--- src/rtl/id_stage.sv ---
// Pipelined MIPS R3000 decode stage: full-word decode, load-use bubbling, flush, bubble counter.
// Define ID_ILLEGAL_TRAP_EN to flag unknown opcodes and stall after one retires until flush.
module id_stage #(
  parameter int IW    = 32,
  parameter int XLEN  = 32,
  parameter int RAW   = 5,
  parameter int CNT_W = 16
) (
  input  logic             clk,
  input  logic             rst,
  input  logic             in_valid,
  input  logic [IW-1:0]    in_instr,
  output logic             in_ready,
  input  logic             flush,
  output logic             out_valid,
  input  logic             out_ready,
  output logic [5:0]       alu_op,
  output logic             source_1_sel,
  output logic             branch,
  output logic             jump,
  output logic             load,
  output logic             store,
  output logic             mem_rd_en,
  output logic             mem_wr_en,
  output logic [3:0]       branch_control,
  output logic [RAW-1:0]   rs,
  output logic [RAW-1:0]   rt,
  output logic [RAW-1:0]   dest,
  output logic [XLEN-1:0]  imm,
  output logic [25:0]      jtarget,
  output logic             illegal,
  output logic [CNT_W-1:0] bubble_cnt
);

  typedef enum logic [5:0] {
    OP_R    = 6'b000000,
    OP_J    = 6'b000010,
    OP_BEQ  = 6'b000100,
    OP_BNE  = 6'b000101,
    OP_BGT  = 6'b000111,
    OP_ADDI = 6'b001000,
    OP_SLTI = 6'b001010,
    OP_ANDI = 6'b001100,
    OP_ORI  = 6'b001101,
    OP_XORI = 6'b001110,
    OP_LW   = 6'b100101,
    OP_SW   = 6'b101011
  } opcode_e;

  typedef struct packed {
    logic [5:0]      alu_op;
    logic            source_1_sel;
    logic            branch;
    logic            jump;
    logic            load;
    logic            store;
    logic            mem_rd_en;
    logic            mem_wr_en;
    logic [3:0]      branch_control;
    logic [RAW-1:0]  rs;
    logic [RAW-1:0]  rt;
    logic [RAW-1:0]  dest;
    logic [XLEN-1:0] imm;
    logic [25:0]     jtarget;
    logic            illegal;
  } bundle_t;

  logic [5:0] opcode;
  bundle_t    dec;
  bundle_t    out_q;
  logic       uses_rs;
  logic       uses_rt;
  logic       hazard;
  logic       accept;
  logic       trap_hold;

  assign opcode = in_instr[IW-1 -: 6];

  // NOTE: every signal written in always_comb gets a default first, so no path leaves it unassigned (no latch).
  always_comb begin
    dec         = '0;
    dec.rs      = RAW'(in_instr[25:21]);
    dec.rt      = RAW'(in_instr[20:16]);
    dec.imm     = {{(XLEN-16){in_instr[15]}}, in_instr[15:0]};
    dec.jtarget = in_instr[25:0];
    uses_rs     = 1'b1;
    uses_rt     = 1'b0;
    case (opcode)
      OP_R: begin
        dec.alu_op = 6'b100000;
        dec.dest   = RAW'(in_instr[15:11]);
        uses_rt    = 1'b1;
      end
      OP_ADDI, OP_ANDI, OP_ORI, OP_SLTI, OP_XORI: begin
        dec.source_1_sel = 1'b1;
        dec.dest         = dec.rt;
        case (opcode)
          OP_ADDI: dec.alu_op = 6'b000001;
          OP_ANDI: dec.alu_op = 6'b000010;
          OP_ORI:  dec.alu_op = 6'b000100;
          OP_SLTI: dec.alu_op = 6'b001000;
          default: dec.alu_op = 6'b010000;
        endcase
      end
      OP_LW: begin
        dec.alu_op       = 6'b000001;
        dec.source_1_sel = 1'b1;
        dec.load         = 1'b1;
        dec.mem_rd_en    = 1'b1;
        dec.dest         = dec.rt;
      end
      OP_SW: begin
        dec.alu_op       = 6'b000001;
        dec.source_1_sel = 1'b1;
        dec.store        = 1'b1;
        dec.mem_wr_en    = 1'b1;
        uses_rt          = 1'b1;
      end
      OP_BEQ, OP_BNE, OP_BGT: begin
        dec.branch = 1'b1;
        uses_rt    = 1'b1;
        case (opcode)
          OP_BEQ:  dec.branch_control = 4'b0001;
          OP_BNE:  dec.branch_control = 4'b0010;
          default: dec.branch_control = 4'b0100;
        endcase
      end
      OP_J: begin
        dec.jump = 1'b1;
        uses_rs  = 1'b0;
      end
      default: begin
`ifdef ID_ILLEGAL_TRAP_EN
        dec.illegal = 1'b1;
`endif
      end
    endcase
  end

  // One bubble suffices: execute forwards from the load's write-back a cycle later.
  assign hazard = out_valid && out_q.load && (out_q.dest != '0) && in_valid &&
                  ((uses_rs && dec.rs == out_q.dest) || (uses_rt && dec.rt == out_q.dest));

  assign in_ready = !flush && !hazard && (!out_valid || out_ready) && !trap_hold;
  assign accept   = in_valid && in_ready;

  // NOTE: sequential state uses non-blocking assignments so every register samples pre-edge values.
  always_ff @(posedge clk or posedge rst) begin
    if (rst) begin
      // NOTE: the data fields are reset too, since they are visible outputs with defined reset values.
      out_valid <= 1'b0;
      out_q     <= '0;
    end else if (flush) begin
      out_valid <= 1'b0;
    end else if (accept) begin
      out_valid <= 1'b1;
      out_q     <= dec;
    end else if (out_valid && out_ready) begin
      out_valid <= 1'b0;
    end
  end

  always_ff @(posedge clk or posedge rst) begin
    if (rst) begin
      bubble_cnt <= '0;
    end else if (hazard && out_ready && !flush && bubble_cnt != '1) begin
      bubble_cnt <= bubble_cnt + CNT_W'(1);
    end
  end

`ifdef ID_ILLEGAL_TRAP_EN
  always_ff @(posedge clk or posedge rst) begin
    if (rst) begin
      trap_hold <= 1'b0;
    end else if (flush) begin
      trap_hold <= 1'b0;
    end else if (out_valid && out_ready && out_q.illegal) begin
      trap_hold <= 1'b1;
    end
  end
`else
  assign trap_hold = 1'b0;
`endif

  assign alu_op         = out_q.alu_op;
  assign source_1_sel   = out_q.source_1_sel;
  assign branch         = out_q.branch;
  assign jump           = out_q.jump;
  assign load           = out_q.load;
  assign store          = out_q.store;
  assign mem_rd_en      = out_q.mem_rd_en;
  assign mem_wr_en      = out_q.mem_wr_en;
  assign branch_control = out_q.branch_control;
  assign rs             = out_q.rs;
  assign rt             = out_q.rt;
  assign dest           = out_q.dest;
  assign imm            = out_q.imm;
  assign jtarget        = out_q.jtarget;
  assign illegal        = out_q.illegal;

endmodule

--- config.mk ---
export PLATFORM = ihp-sg13g2
export DESIGN_NAME = id_stage
export DESIGN_NICKNAME = d
export VERILOG_FILES = /design/src/rtl/id_stage.sv
export SDC_FILE = /design/constraint.sdc
export NUM_CORES = 1
export LEC_CHECK = 0
export BUFFER_PORTS_ARGS = -buffer_cell sg13g2_buf_2
export CORE_MARGIN = 24
export CORE_UTILIZATION = 50
export DETAILED_ROUTE_END_ITERATION = 7
export PLACE_DENSITY = 0.82
export RECOVER_POWER = 25
export SLEW_MARGIN = 20
export SYNTH_ARGS = -nofsm -noshare
export SYNTH_HDL_FRONTEND = slang
export SYNTH_SLANG_ARGS = --single-unit
--- constraint.sdc ---
create_clock -name clk -period 1.85 [get_ports clk]
set_input_delay 0.37 -clock clk [delete_from_list [all_inputs] [get_ports clk]]
set_output_delay 0.37 -clock clk [all_outputs]
set_load 0.03 [all_outputs]
--- ihp-sg13g2_excerpts/config.mk ---
# Some lines of ihp-sg13g2/config.mk
# The design's config.mk overrides what is set with ?=.
export DONT_USE_CELLS += \
sg13g2_lgcp_1 \
sg13g2_sighold \
sg13g2_slgcp_1 \
sg13g2_dfrbp_2
export IO_PLACER_V ?= Metal2
export IO_PLACER_H ?= Metal3
export CORE_MARGIN ?= 17.5
export PLACE_DENSITY ?= 0.65
export MIN_ROUTING_LAYER    ?= Metal2
export MAX_ROUTING_LAYER    ?= Metal5
--- ihp-sg13g2_excerpts/tech.lef ---
# Some lines of ihp-sg13g2/lef/sg13g2_tech.lef
LAYER Metal2
  TYPE ROUTING ;
  DIRECTION VERTICAL ;
  PITCH 0.48 ;
  WIDTH 0.20 ;
END Metal2
LAYER Metal3
  TYPE ROUTING ;
  DIRECTION HORIZONTAL ;
  PITCH 0.42 ;
  WIDTH 0.20 ;
END Metal3
LAYER Metal4
  TYPE ROUTING ;
  DIRECTION VERTICAL ;
  PITCH 0.48 ;
  WIDTH 0.20 ;
END Metal4
LAYER Metal5
  TYPE ROUTING ;
  DIRECTION HORIZONTAL ;
  PITCH 0.42 ;
  WIDTH 0.20 ;
END Metal5
# Some lines of ihp-sg13g2/lef/sg13g2_stdcell.lef
SITE CoreSite
  CLASS CORE ;
  SIZE 0.48 BY 3.78 ;
END CoreSite
--- ihp-sg13g2_excerpts/setRC.tcl ---
# Some lines of ihp-sg13g2/setRC.tcl
# kohm/um and pF/um, for estimates until the routed wires are extracted.
set_layer_rc -layer Metal2 -resistance 2.53519E-03 -capacitance 1.69121E-04
set_layer_rc -layer Metal3 -resistance 1.54329E-03 -capacitance 1.82832E-04
set_layer_rc -layer Metal4 -resistance 6.31424E-04 -capacitance 1.66454E-04
set_layer_rc -layer Metal5 -resistance 6.84051E-04 -capacitance 8.57431E-05
set_wire_rc -signal -resistance 2.07259E-03 -capacitance 1.73072E-04
set_wire_rc -clock -resistance 2.48603E-03 -capacitance 1.44812E-04
--- ihp-sg13g2_excerpts/cells.lib ---
/* Parts of the Liberty data used for synthesis and timing (excerpt, values as in the source).
   Cells: for some kinds of gate, the type with the most instances after synthesis of run 1. It also
   covers part of the worst setup path after synthesis of run 1. Some of that path's arcs have their
   delay table, in full. Of an arc's conditions, only those that set its delay on the path are kept.
   Other cells, attributes and tables are omitted. */
/* ihp-sg13g2/lib/sg13g2_stdcell_typ_1p20V_25C.lib */
library (sg13g2_stdcell_typ_1p20V_25C) {
  delay_model : table_lookup;
  capacitive_load_unit (1,pf);
  leakage_power_unit : "1pW";
  time_unit : "1ns";
  voltage_unit : "1V";
  nom_temperature : 25;
  nom_voltage : 1.2;
  operating_conditions (sg13g2_stdcell_typ_1p20V_25C) {
    process : 1;
    temperature : 25;
    voltage : 1.2;
  }
  lu_table_template (TIMING_DELAY_7x7ds1) {
    variable_1 : input_net_transition;
    variable_2 : total_output_net_capacitance;
  }
  cell (sg13g2_buf_1) {
    area : 7.2576;
    cell_leakage_power : 110.317;
    pin (X) {
      direction : "output";
      function : "A";
      max_capacitance : 0.3;
    }
    pin (A) {
      direction : "input";
      capacitance : 0.00226339;
      rise_capacitance : 0.00229273;
      fall_capacitance : 0.00223405;
    }
  }
  cell (sg13g2_buf_4) {
    area : 14.5152;
    pin (X) {
      direction : "output";
      function : "A";
      max_capacitance : 1.2;
      timing () {
        related_pin : "A";
        timing_sense : positive_unate;
        timing_type : combinational;
        cell_fall (TIMING_DELAY_7x7ds1) {
          index_1 ("0.0186, 0.0966, 0.174, 0.3294, 0.6408, 1.263, 2.5074");
          index_2 ("0.001, 0.0936, 0.156, 0.2592, 0.432, 0.72, 1.2");
          values ( \
            "0.0624446, 0.126646, 0.162059, 0.219971, 0.3164, 0.47678, 0.744084", \
            "0.0998451, 0.165055, 0.200625, 0.258456, 0.354944, 0.515315, 0.782426", \
            "0.124525, 0.191821, 0.227359, 0.285247, 0.381483, 0.541902, 0.809068", \
            "0.159644, 0.231784, 0.267445, 0.325087, 0.421314, 0.581694, 0.848629", \
            "0.206049, 0.287523, 0.324136, 0.381138, 0.476863, 0.636349, 0.903047", \
            "0.260422, 0.356317, 0.393672, 0.451581, 0.546171, 0.704788, 0.970741", \
            "0.316414, 0.433542, 0.476436, 0.536923, 0.632485, 0.792146, 1.05667" \
          );
        }
      }
    }
    pin (A) {
      direction : "input";
      capacitance : 0.00370215;
      rise_capacitance : 0.0038592;
      fall_capacitance : 0.00354511;
    }
  }
  cell (sg13g2_dfrbpq_1) {
    area : 48.9888;
    cell_leakage_power : 510.516;
    pin (Q) {
      direction : "output";
      function : "IQ";
      max_capacitance : 0.3;
    }
    pin (CLK) {
      direction : "input";
      capacitance : 0.00276968;
      rise_capacitance : 0.00296935;
      fall_capacitance : 0.00253673;
    }
    pin (D) {
      direction : "input";
      capacitance : 0.00141962;
      rise_capacitance : 0.00140953;
      fall_capacitance : 0.00142972;
    }
    pin (RESET_B) {
      direction : "input";
      capacitance : 0.00508666;
      rise_capacitance : 0.00509659;
      fall_capacitance : 0.00507838;
    }
    ff (IQ,IQN) {
      clear : "RESET_B'";
      clocked_on : "CLK";
      next_state : "D";
    }
  }
  cell (sg13g2_mux2_1) {
    area : 18.144;
    cell_leakage_power : 246.339;
    pin (X) {
      direction : "output";
      function : "(!S*A0)+(S*A1)";
      max_capacitance : 0.3;
      timing () {
        related_pin : "S";
        timing_sense : negative_unate;
        timing_type : combinational;
        when : "(A0 * !A1)";
        cell_rise (TIMING_DELAY_7x7ds1) {
          index_1 ("0.0186, 0.0966, 0.174, 0.3294, 0.6408, 1.263, 2.5074");
          index_2 ("0.001, 0.0234, 0.039, 0.0648, 0.108, 0.18, 0.3");
          values ( \
            "0.115562, 0.184804, 0.228487, 0.300162, 0.420002, 0.619189, 0.950864", \
            "0.148863, 0.218209, 0.261906, 0.333675, 0.453421, 0.652689, 0.984593", \
            "0.169573, 0.238893, 0.282511, 0.354227, 0.473924, 0.673092, 1.00505", \
            "0.198968, 0.268352, 0.312032, 0.383808, 0.503451, 0.702602, 1.03451", \
            "0.239616, 0.309238, 0.352924, 0.424786, 0.544443, 0.743686, 1.07545", \
            "0.291374, 0.361519, 0.405289, 0.477068, 0.596893, 0.796155, 1.12786", \
            "0.354329, 0.426147, 0.46997, 0.541779, 0.661602, 0.861093, 1.19323" \
          );
        }
      }
    }
    pin (A0) {
      direction : "input";
      capacitance : 0.00278055;
      rise_capacitance : 0.00282301;
      fall_capacitance : 0.00273808;
    }
    pin (A1) {
      direction : "input";
      capacitance : 0.00288461;
      rise_capacitance : 0.0029269;
      fall_capacitance : 0.00284232;
    }
    pin (S) {
      direction : "input";
      capacitance : 0.00505031;
      rise_capacitance : 0.00509659;
      fall_capacitance : 0.00500403;
    }
  }
  cell (sg13g2_nand2_2) {
    area : 10.8864;
    pin (Y) {
      direction : "output";
      function : "!(A*B)";
      max_capacitance : 0.6;
      timing () {
        related_pin : "B";
        timing_sense : negative_unate;
        timing_type : combinational;
        cell_fall (TIMING_DELAY_7x7ds1) {
          index_1 ("0.0186, 0.0966, 0.174, 0.3294, 0.6408, 1.263, 2.5074");
          index_2 ("0.001, 0.0468, 0.078, 0.1296, 0.216, 0.36, 0.6");
          values ( \
            "0.0335398, 0.133185, 0.199677, 0.309473, 0.493418, 0.799786, 1.31017", \
            "0.0573555, 0.170153, 0.237361, 0.347459, 0.53152, 0.838136, 1.34871", \
            "0.0707263, 0.201703, 0.271956, 0.383336, 0.567648, 0.874229, 1.38559", \
            "0.0874377, 0.253501, 0.332187, 0.450887, 0.638709, 0.946017, 1.45676", \
            "0.109149, 0.33448, 0.431088, 0.567201, 0.771483, 1.08904, 1.60204", \
            "0.141235, 0.454795, 0.580609, 0.752435, 0.993675, 1.34648, 1.8855", \
            "0.190172, 0.620193, 0.797667, 1.02807, 1.33693, 1.76615, 2.37824" \
          );
        }
      }
    }
    pin (A) {
      direction : "input";
      capacitance : 0.00559162;
      rise_capacitance : 0.00568422;
      fall_capacitance : 0.00549903;
    }
    pin (B) {
      direction : "input";
      capacitance : 0.00571313;
      rise_capacitance : 0.00595231;
      fall_capacitance : 0.00547395;
    }
  }
  cell (sg13g2_nor2_1) {
    area : 7.2576;
    cell_leakage_power : 82.9235;
    pin (Y) {
      direction : "output";
      function : "!(A+B)";
      max_capacitance : 0.3;
    }
    pin (A) {
      direction : "input";
      capacitance : 0.00304068;
      rise_capacitance : 0.00301218;
      fall_capacitance : 0.00306918;
    }
    pin (B) {
      direction : "input";
      capacitance : 0.00291906;
      rise_capacitance : 0.00299277;
      fall_capacitance : 0.00284534;
    }
  }
}
Word-level counts from Yosys, hierarchy flattened
Index checks and enable logic that the tools add are counted.
{"block": "totals", "out_inout_bits": 109, "in_bits": 37, "wordCells": 73, "register_bits": 89}
{"block": "classes", "n_reduce_logical": 28, "n_bitwise": 1, "muxes": 15, "n_eq_ne": 14, "n_addsub": 1}
{"op": "$eq A6 B4 Y1 const B", "count": 5}
{"op": "$pmux W5 S4", "count": 1}
{"op": "$eq A6 B3 Y1 const B", "count": 3}
{"op": "$pmux W6 S3", "count": 1}
{"op": "$add A16 B1 Y16 const B", "count": 1}
{"op": "$ne A16 B16 Y1 const B", "count": 1}
{"op": "$logic_and A1 B1 Y1", "count": 13}
{"op": "$eq A6 B6 Y1 const B", "count": 2}
{"op": "$eq A5 B5 Y1", "count": 2}
{"op": "$mux W1", "count": 10}
{"op": "$pmux W5 S2", "count": 1}
{"op": "$reduce_or A5 Y1", "count": 2}
{"op": "$reduce_or A7 Y1", "count": 1}
{"op": "$eq A6 B2 Y1 const B", "count": 1}
{"op": "$logic_not A6 Y1", "count": 1}
{"op": "$pmux W3 S2", "count": 1}
{"op": "$reduce_or A6 Y1", "count": 1}
{"op": "$reduce_bool A5 Y1", "count": 1}
{"op": "$mux W4", "count": 1}
{"op": "$logic_not A1 Y1", "count": 3}
{"op": "$reduce_bool A3 Y1", "count": 1}
{"op": "$reduce_or A3 Y1", "count": 1}
{"op": "$logic_or A1 B1 Y1", "count": 2}
{"op": "$reduce_and A2 Y1", "count": 1}
{"op": "2 further kinds", "count": 2}

Longest topological paths before layout
Gate-level depths: netlist of run 1.
{"block": "depth", "depth_word": 12, "ltp_mapped": 9}

Worst setup path before layout of run 1
No wires, ideal clock.
{"block": "synth_timing", "path_type": "input to register", "from": "input in_instr[26]", "to": "register out_q, in the netlist jtarget[15]", "slack_ns": 0.124, "arrival_ns": 1.604, "setup_time_ns": 0.122, "stages": 9, "path_cell_list": "buf_4 and2_1 o21ai_1 a21oi_1 a221oi_1 nand2_2 buf_8 buf_16 mux2_1"}
{"block": "synth_between", "elab_chain_len": 11}
{"element": "from (decl)", "line_no": "12", "text": "input logic [IW-1:0] in_instr,"}
{"element": "$eq A6 B3 Y1, or another cell as far along", "line_no": "88", "text": "case (opcode)"}
{"element": "$reduce_or A5 Y1 (no source line)"}
{"element": "$mux W1", "line_no": "88"}
{"element": "$logic_and A1 B1 Y1", "line_no": "142", "text": "((uses_rs && dec.rs == out_q.dest) || (uses_rt && dec.rt == out_q.dest));"}
{"element": "$logic_or A1 B1 Y1 (*)", "line_no": "142"}
{"element": "$logic_and A1 B1 Y1 (*)", "line_no": "141", "text": "assign hazard = out_valid && out_q.load && (out_q.dest != '0) && in_valid &&"}
{"element": "$logic_not A1 Y1 (*)", "line_no": "144", "text": "assign in_ready = !flush && !hazard && (!out_valid || out_ready) && !trap_hold;"}
{"element": "$logic_and A1 B1 Y1 (*) (2 in a row)", "line_no": "144"}
{"element": "named net in_ready", "line_no": "13", "text": "output logic in_ready,"}
{"element": "$logic_and A1 B1 Y1 (*)", "line_no": "145", "text": "assign accept = in_valid && in_ready;"}
{"element": "$reduce_and A2 Y1 (no source line) (*)"}
{"element": "to (signal assigned)", "line_no": "152", "text": "out_q <= '0;"}
{"element": "to (signal assigned)", "line_no": "157", "text": "out_q <= dec;"}
{"element": "to (decl)", "line_no": "70", "text": "bundle_t out_q;"}
Mark *: on every way through the listed nets, which the timed path passes. The rest lies on a longest branch.
A chain may end at the register's enable or synchronous reset.

Worst setup path in the final report of run 1
{"block": "layout_timing", "from": "register out_q, in the netlist dest[1]", "to": "output in_ready"}
{"block": "layout_between", "elab_chain_len": 7}
{"element": "$eq A5 B5 Y1 or $reduce_bool A5 Y1 (tied branches)", "line_no": "142, 141"}
{"element": "$logic_and A1 B1 Y1 (on tied branches)", "line_no": "142, 141"}
{"element": "$logic_or A1 B1 Y1 or $logic_and A1 B1 Y1 (tied branches)", "line_no": "142, 141"}
{"element": "$logic_and A1 B1 Y1 (*)", "line_no": "141"}
{"element": "$logic_not A1 Y1 (*)", "line_no": "144"}
{"element": "$logic_and A1 B1 Y1 (*) (2 in a row)", "line_no": "144"}
{"element": "to (decl)", "line_no": "13"}
Mark *: on every way between the ends. The rest lies on a longest branch, timed or not.

Use of the excerpt's cells after synthesis of run 1
{"lib_cell": "dfrbpq_1", "count": 62, "area_um2": 3037.3}
{"lib_cell": "mux2_1", "count": 49, "area_um2": 889.1}
{"lib_cell": "buf_1", "count": 48, "area_um2": 348.4}
{"lib_cell": "nor2_1", "count": 18, "area_um2": 130.6}
{"lib_cell": "buf_4", "count": 2, "area_um2": 29.0}
{"lib_cell": "nand2_2", "count": 1, "area_um2": 10.9}
{"lib_cell": "types not in the excerpt (27)", "count": 122, "area_um2": 1498.5}
{"lib_cell": "all cells", "count": 302, "area_um2": 5943.7}

Slew, load and delay along the worst setup path after synthesis of run 1
No wires, ideal clock.
{"block": "synth_path_start", "path_type": "input to register", "input_arrival_ns": 0.3700}
{"lib_cell": "buf_4", "pins": "A -> X", "edge_in_out": "fall -> fall", "input_slew_ns": 0.0000, "output_load_pF": 0.0276, "cell_delay_ns": 0.0719, "out_arrival_ns": 0.4419}
{"lib_cell": "and2_1", "pins": "B -> X", "edge_in_out": "fall -> fall", "input_slew_ns": 0.0352, "output_load_pF": 0.0032, "cell_delay_ns": 0.0746, "out_arrival_ns": 0.5164}
{"lib_cell": "o21ai_1", "pins": "A2 -> Y", "edge_in_out": "fall -> rise", "input_slew_ns": 0.0220, "output_load_pF": 0.0059, "cell_delay_ns": 0.0944, "out_arrival_ns": 0.6108}
{"lib_cell": "a21oi_1", "pins": "A1 -> Y", "edge_in_out": "rise -> fall", "input_slew_ns": 0.0956, "output_load_pF": 0.0030, "cell_delay_ns": 0.0776, "out_arrival_ns": 0.6885}
{"lib_cell": "a221oi_1", "pins": "A2 -> Y", "edge_in_out": "fall -> rise", "input_slew_ns": 0.0514, "output_load_pF": 0.0360, "cell_delay_ns": 0.4420, "out_arrival_ns": 1.1305}
{"lib_cell": "nand2_2", "pins": "B -> Y", "edge_in_out": "rise -> fall", "input_slew_ns": 0.5081, "output_load_pF": 0.0084, "cell_delay_ns": 0.1323, "out_arrival_ns": 1.2628}
{"lib_cell": "buf_8", "pins": "A -> X", "edge_in_out": "fall -> fall", "input_slew_ns": 0.0932, "output_load_pF": 0.0971, "cell_delay_ns": 0.1330, "out_arrival_ns": 1.3958}
{"lib_cell": "buf_16", "pins": "A -> X", "edge_in_out": "fall -> fall", "input_slew_ns": 0.0530, "output_load_pF": 0.0500, "cell_delay_ns": 0.0882, "out_arrival_ns": 1.4840}
{"lib_cell": "mux2_1", "pins": "S -> X", "edge_in_out": "fall -> rise", "input_slew_ns": 0.0264, "output_load_pF": 0.0014, "cell_delay_ns": 0.1202, "out_arrival_ns": 1.6042}
{"block": "synth_capture", "arrival_ns": 1.6042, "t_required_ns": 1.7279, "slack_ns": 0.1237}

==> metrics.txt, run 1 <==
status=finished, violations left; failing checks=fanout limit; RSZ-0062 raised after global routing=no; Place WS=61.0 ps; initial antenna violation count=0; GPL Wtd Cong=0.542; Max Cap Viol=0; Hold Buf Count CTS=0; die area=24,700 sq um; Startpoint Class=flip-flop; drt pass-1 iters=4; WL Metal4=409 um; GRT Overall Usage=0.0756; # clock sinks=62; Setup CP Type=reg2out; Worst setup EP type=output port; Crit Path Max Fanout=5; final hold viol count=0; antenna-violating nets left=0; Tcrit/Tclk final=0.948; wire length on Metal2=approximately 7600 um; Rel. slew slack=0.867; Ports=146; endpoints failing setup=0; vias=2,541; Seq/Total Area, Yosys=0.511; Die Ht=157 um; CTS tree=built; Clk Tree Root Cell=buf_4; Core Util, Final=0.631; setup TNS=0 ps; layout cell share with drive strength beyond 1=0.389; CORE AREA=between 10,000 and 15,000 sq um; Hold Path Class=in2reg; Worst-Margin Slew=332 ps; Hold Crit Depth=2; Routed WL per cell=roughly 31 um; CP max-delay cell=dfrbpq_1; pwr dens=511 nW/um^2; Final Power=around 0.0037 W; gr ovfl total=0; vias in the first global route=2,640; max-fanout violation count=1; DRC viols=0; synth-to-layout area growth=22.3%; global-route wire length before repair=19,900 um; Synth cell types=33; crit path cell chain=nor4_2 -> a21o_2 -> a21oi_1 -> a221oi_1 -> buf_2; TAP cells=0; skew final=2.63 ps; DRC marker count from the first detailed-route iteration=109; post-route setup slack=96.4 ps; Longest Clk Path Bufs=2; # rows=28; critical path arrival=1380 ps; Skew-Pair Late Insertion Delay=330 ps; Post-Syn Area=5940 sq um; nets=474; Die Wd=157 um; Max IR drop VDD=6.03 mV; pin count of the biggest net entering global routing=17; commonest non-fill, non-tap cells in the layout=buf_2 (144), dfrbpq_1 (62), mux2_1 (49), buf_1 (25), nor2_1 (18); final WL=approximately 14,000 um; Fill cells=565; total CTS buffers=17; fmax=about 570 MHz; # diodes=0; final cell area excluding filler cells=7270 sq um; Leak=319 nW; max-slew violation count=0; most common cell after layout, fill and taps aside=buf_2; vias per cell=5.81; reg2reg path depth=9; Post-Syn Instances=302; Mean Syn Cell Area=19.7 sq um; dpl hpwl=11,300 um; H-tree levels=4; CP required=between 1000 and 1500 ps; clock slew at reported path FFs=30 ps; Initial Utilization=0.515; Yosys Warn Count=1; post-route minimum period=1750 ps; Max stage delay on crit path=approximately 230 ps; PortBufs=143; placement-stage cell area=6860 sq um; #FFs+latches synth=just over 60; Metal3 routed WL=between 5000 and 6000 um
==> synth_stat cells <==
cell       n  share of area
nand4_1    9          0.016
a21o_1     2         0.0043
nor3_1     7          0.011
nor2b_1    3         0.0046
a221oi_1   2         0.0049
inv_1      8         0.0073
nor2_1    18          0.022
nand3b_1   6          0.013
a21oi_1    4         0.0061
and2_1     3         0.0046
or2_1      3         0.0046
a21o_2     1         0.0024
tielo      1         0.0012
nor3_2     1         0.0027
and3_1     1         0.0021
nand3_1   11          0.017
nand2_1    6         0.0073
mux2_1    49           0.15
and4_1     3         0.0073
nor4_2     2         0.0073
a22oi_1    6          0.011
xor2_1    11          0.027
o21ai_1    2         0.0031
nor2b_2    1         0.0021
nand2_2    1         0.0018
xnor2_1   11          0.027
dfrbpq_1  62           0.51
buf_16     4          0.031
buf_1     48          0.059
or4_1      2         0.0049
buf_4      2         0.0049
nand2b_1  10          0.015
buf_8      2         0.0079
==> worst max-delay path, delay by kind of cell (launching register included) <==
| kind | cells | cell delay [ps] |
|---|---|---|
| flops | 1 | 230 |
| buf+inv | 1 | 190 |
| compound gates | 3 | 420 |
| simple gates | 1 | 220 |
==> cells by family (layout without fill, tap and decap cells) <==
family | after synthesis | count (layout) | share of synthesized area
muxes | 49 | 49 | 0.150
and+or+nand+nor | 87 | 87 | 0.143
xor gates and xnor gates | 22 | 22 | 0.0537
AOI/OAI and AO/OA | 17 | 17 | 0.0317
other | 1 | 2 | 0.00122
DFF | 62 | 62 | 0.511
buffers and inverters | 64 | 198 | 0.109
==> routing by layer <==
layer	track usage	share of wire
Metal2	0.202	0.56
Metal5	0	0
Metal3	0.109	0.41
Metal4	0.00244	0.030
==> through the flow <==
step / hold WS, ps / instances
2_1_floorplan: 354 / 303
3_3_place_gp: 278 / 417
3_5_place_dp: 283 / 417
4_1_cts: 192 / 436
5_1_grt: 192 / 437
6_report: 205 / 437
==> registers in the layout (all words and copies together) (netlist names), 2 cells and up <==
signal,count
alu_op,6
rt,4
imm,15
dest,5
jtarget,2
rs,5
branch_control,3
bubble_cnt,16
==> final cells by class <==
type / count / area, sq um / area share
Multi-Input combinational cell: 175 / 2260 / 0.310
Sequential cell: 62 / 3040 / 0.418
Timing Repair Buffer: 171 / 1520 / 0.209
Clock inverter: 2 / 10.9 / 0.00150
Clock buffer: 17 / 392 / 0.0539
Inverter: 8 / 43.5 / 0.00599
Tie cell: 2 / 14.5 / 0.00200
==> report_power, final <==
group / switching [W] / internal [W]
Combinational: 0.000439 / 0.000256
Clock: 0.000369 / 0.000653
Sequential: 0.0000540 / 0.00194
Total: 0.000862 / 0.00285
==> repair_timing <==
| item | in CTS | in global routing |
|---|---|---|
| resized for setup | 0 | 1 |
| setup buffers | 0 | 1 |
| endpoints found under the setup margin | 0 | 1 |
==> worst paths after layout <==
kind | from | end | slack [ps]
max in group asynchronous | rst | dest[3]$_DFFE_PP0P_ | 960
min reg2reg | bubble_cnt[8]$_DFFE_PP0P_ | bubble_cnt[8]$_DFFE_PP0P_ | 290
min | flush | out_valid$_DFFE_PP0P_ | 210
max | dest[1]$_DFFE_PP0P_ | in_ready | 100
min in group asynchronous | rst | bubble_cnt[0]$_DFFE_PP0P_ | 380
max reg2reg | dest[4]$_DFFE_PP0P_ | imm[6]$_DFFE_PP0P_ | 250
Note: power is estimated with default switching activity, not from simulation.
==> run 2: changes to the inputs <==
--- a/config.mk
+++ b/config.mk
@@ -7,9 +7,9 @@
 export LEC_CHECK = 0
 export BUFFER_PORTS_ARGS = -buffer_cell sg13g2_buf_2
 export CORE_MARGIN = 24
-export CORE_UTILIZATION = 50
+export CORE_UTILIZATION = 45
 export DETAILED_ROUTE_END_ITERATION = 7
-export PLACE_DENSITY = 0.82
+export PLACE_DENSITY = 0.78
 export RECOVER_POWER = 25
 export SLEW_MARGIN = 20
 export SYNTH_ARGS = -nofsm -noshare
==> constraint.sdc (replaced) <==
create_clock -name clk -period 1.5 [get_ports clk]
set_input_delay 0.3 -clock clk [delete_from_list [all_inputs] [get_ports clk]]
set_output_delay 0.3 -clock clk [all_outputs]
set_load 0.03 [all_outputs]
==> metrics.txt, run 2 (same netlist as run 1, synthesis figures left out) <==
Initial Utilization=0.473 (-0.0428); Core Util, Final=0.618 (-0.0128); dpl hpwl=11,200 um (-0.84%); Metal3 Usage GRT=0.107 (-0.00258); Hold Buf Count CTS=0 (unchanged); vias=2,586 (+1.8%); GRT Metal4 Usage=0 (-0.00244); max-slew violation count=0 (unchanged); pin count of the biggest net entering global routing=17 (unchanged); Crit Path Max Fanout=4 (-1); area occupied by multi-input gates=2280 sq um (+0.88%); vias per cell=5.33 (-8.3%); synth-to-layout area growth=30.7%; Worst-Margin Slew=227 ps (-105 ps); Rel. slew slack=0.909 (+0.0419); CORE AREA=12,600 sq um (+9.0%); Die Ht=163 um (+3.8%); GRT Overall Usage=0.0698 (-0.00580); Max Cap Viol=0 (unchanged); FF-to-FF Start=dest[2]$_DFFE_PP0P_; PortBufs=143 (unchanged); final WL=13,900 um (+2.2%); layout cell share with drive strength beyond 1=0.398 (+0.00892); H-tree levels=4 (unchanged); Fill cells=639 (+13%); sequential cell area=3050 sq um (+0.30%); status=finished, violations left; Die Wd=163 um (+3.8%); Endpoint, Worst Hold=out_valid$_DFFE_PP0P_; commonest non-fill, non-tap cells in the layout=buf_2 (149), buf_1 (59), dfrbpq_1 (57), mux2_1 (49), buf_8 (21); # diodes=0 (unchanged); CTS tree=built; Startpoint Class=flip-flop; drt pass-1 iters=4 (unchanged); pwr dens=609 nW/um^2 (+19%); Non-Filler Instances=485 (+11%); fmax=around 600 MHz; TAP cells=0 (unchanged); die area=26,500 sq um (+7.7%); max reg flops=16 (unchanged); # rows=29 (+3.6%); gr ovfl total=0 (unchanged); post-route minimum period=1660 ps; failing checks=fanout limit, setup timing; worst hold start=flush; final cell area excluding filler cells=7770 sq um (+6.8%); Ports=146 (unchanged); Most flops, register=bubble_cnt; antenna-violating nets left=0 (unchanged); initial antenna violation count=0 (unchanged); Hold Crit Depth=2 (unchanged); max-fanout violation count=1 (unchanged); placed instance count=440 (+5.5%); DRC marker count from the first detailed-route iteration=111 (+1.8%); GPL Wtd Cong=0.580 (+7.0%); Worst setup EP type=output port; post-route setup slack=-164 ps (-260 ps); most common cell after layout, fill and taps aside=buf_2; R2R Path End=imm[7]$_DFFE_PP0P_; Skew-Pair Late Insertion Delay=330 ps (about the same); gr busiest metal=Metal2; global-route wire length before repair=20,100 um (+1.2%); Clk Tree Root Cell=buf_4; CP required=1200 ps (-280 ps); reg2reg setup slack=50 ps (-200 ps); vias in the first global route=2,699 (+2.2%); total CTS buffers=17 (unchanged); Longest Clk Path Bufs=2 (unchanged); # clock sinks=62 (unchanged); Metal2 Track Usage GR=0.181 (-0.0211); endpoints failing setup=1 (+1); nets=510 (+7.6%); DRC viols=0 (unchanged); clock slew at reported path FFs=30 ps (about the same); reg2reg path depth=9 (unchanged); skew final=3.66 ps (+1.02 ps); Routed WL per cell=28.6 um (-7.9%); Tcrit/Tclk final=1.11; Min Hold Slack=128 ps (-77.7 ps); RSZ-0062 raised after global routing=yes; Leak=356 nW (+12%); critical path arrival=1360 ps (-20 ps); placement-stage cell area=7110 sq um (+3.7%); Setup CP Type=reg2out; Max IR drop VDD=7.22 mV (+20%); final hold viol count=0 (unchanged); Hold Path Class=in2reg
run 2: cell count changes in the layout (fill, tap and decap cells not counted):
| cell | previous run | this run |
|---|---|---|
| a21oi_1 | 4 | 3 |
| a21oi_2 | 0 | 1 |
| buf_1 | 25 | 59 |
| buf_2 | 144 | 149 |
| buf_4 | 3 | 7 |
| buf_8 | 16 | 21 |
| dfrbpq_1 | 62 | 57 |
| dfrbpq_2 | 0 | 5 |
| nor2_1 | 18 | 16 |
| nor2_2 | 0 | 2 |
| nor3_1 | 6 | 5 |
| nor3_2 | 2 | 3 |
run 2: worst max-delay path, cell delays in order (launching register included):
cell and delay (ps):
dfrbpq_2 200, nor4_2 180, a21o_2 160, a21oi_2 40, a221oi_1 240, buf_2 140
buf_8 80
run 2: what timing repair did:
item	in CTS	in global routing
gates resized for setup	12	5
setup buffers	12	8
pin swaps	9	8
hold endpoints to repair	0	0
endpoints found under the setup margin	11	30
run 2: cell type report:
class,instances,area share
clock buffers,29,0.0617
clock inverters,2,0.00140
inverters,8,0.00560
multi-input cells,175,0.293
flip-flops and latches,62,0.392
tie cells,2,0.00187
repair buffers,207,0.244
run 2: worst max-delay path by stage:
| stage | from | slack [ps] | to |
|---|---|---|---|
| after CTS | dest[4]$_DFFE_PP0P_ | -150 | in_ready |
| after global placement | in_instr[19] | -20 | imm[7]$_DFFE_PP0P_ |
| after floorplan | in_instr[26] | -140 | jtarget[15]$_DFFE_PP0P_ |
| final | dest[1]$_DFFE_PP0P_ | -160 | in_ready |
| after global routing | dest[1]$_DFFE_PP0P_ | -260 | in_ready |
| after detailed placement | in_instr[19] | -240 | imm[4]$_DFFE_PP0P_ |
run 2: report_power, final:
| group | total [W] | switching, W | internal, W |
|---|---|---|---|
| clock | 0.00137 | 0.000478 | 0.000896 |
| sequential | 0.00247 | 0.0000702 | 0.00240 |
| combinational | 0.000890 | 0.000545 | 0.000344 |
run 2: stage by stage:
step	TNS (ps)	power, W	setup WS, ps
floorplan	-5970	0.00308	-144
global placement	-136	0.00336	-21.9
detailed placement	-2650	0.00337	-240
CTS	-1240	0.00477	-146
global route	-690	0.00491	-259
finish	-164	0.00473	-164
run 2: layer usage:
metal | routed length, um | vias to the layer above
Metal5 | 0 | -
Metal4 | 106 | 0
Metal3 | 5840 | 31
Metal2 | 7920 | 1156
Metal1 | - | 1399
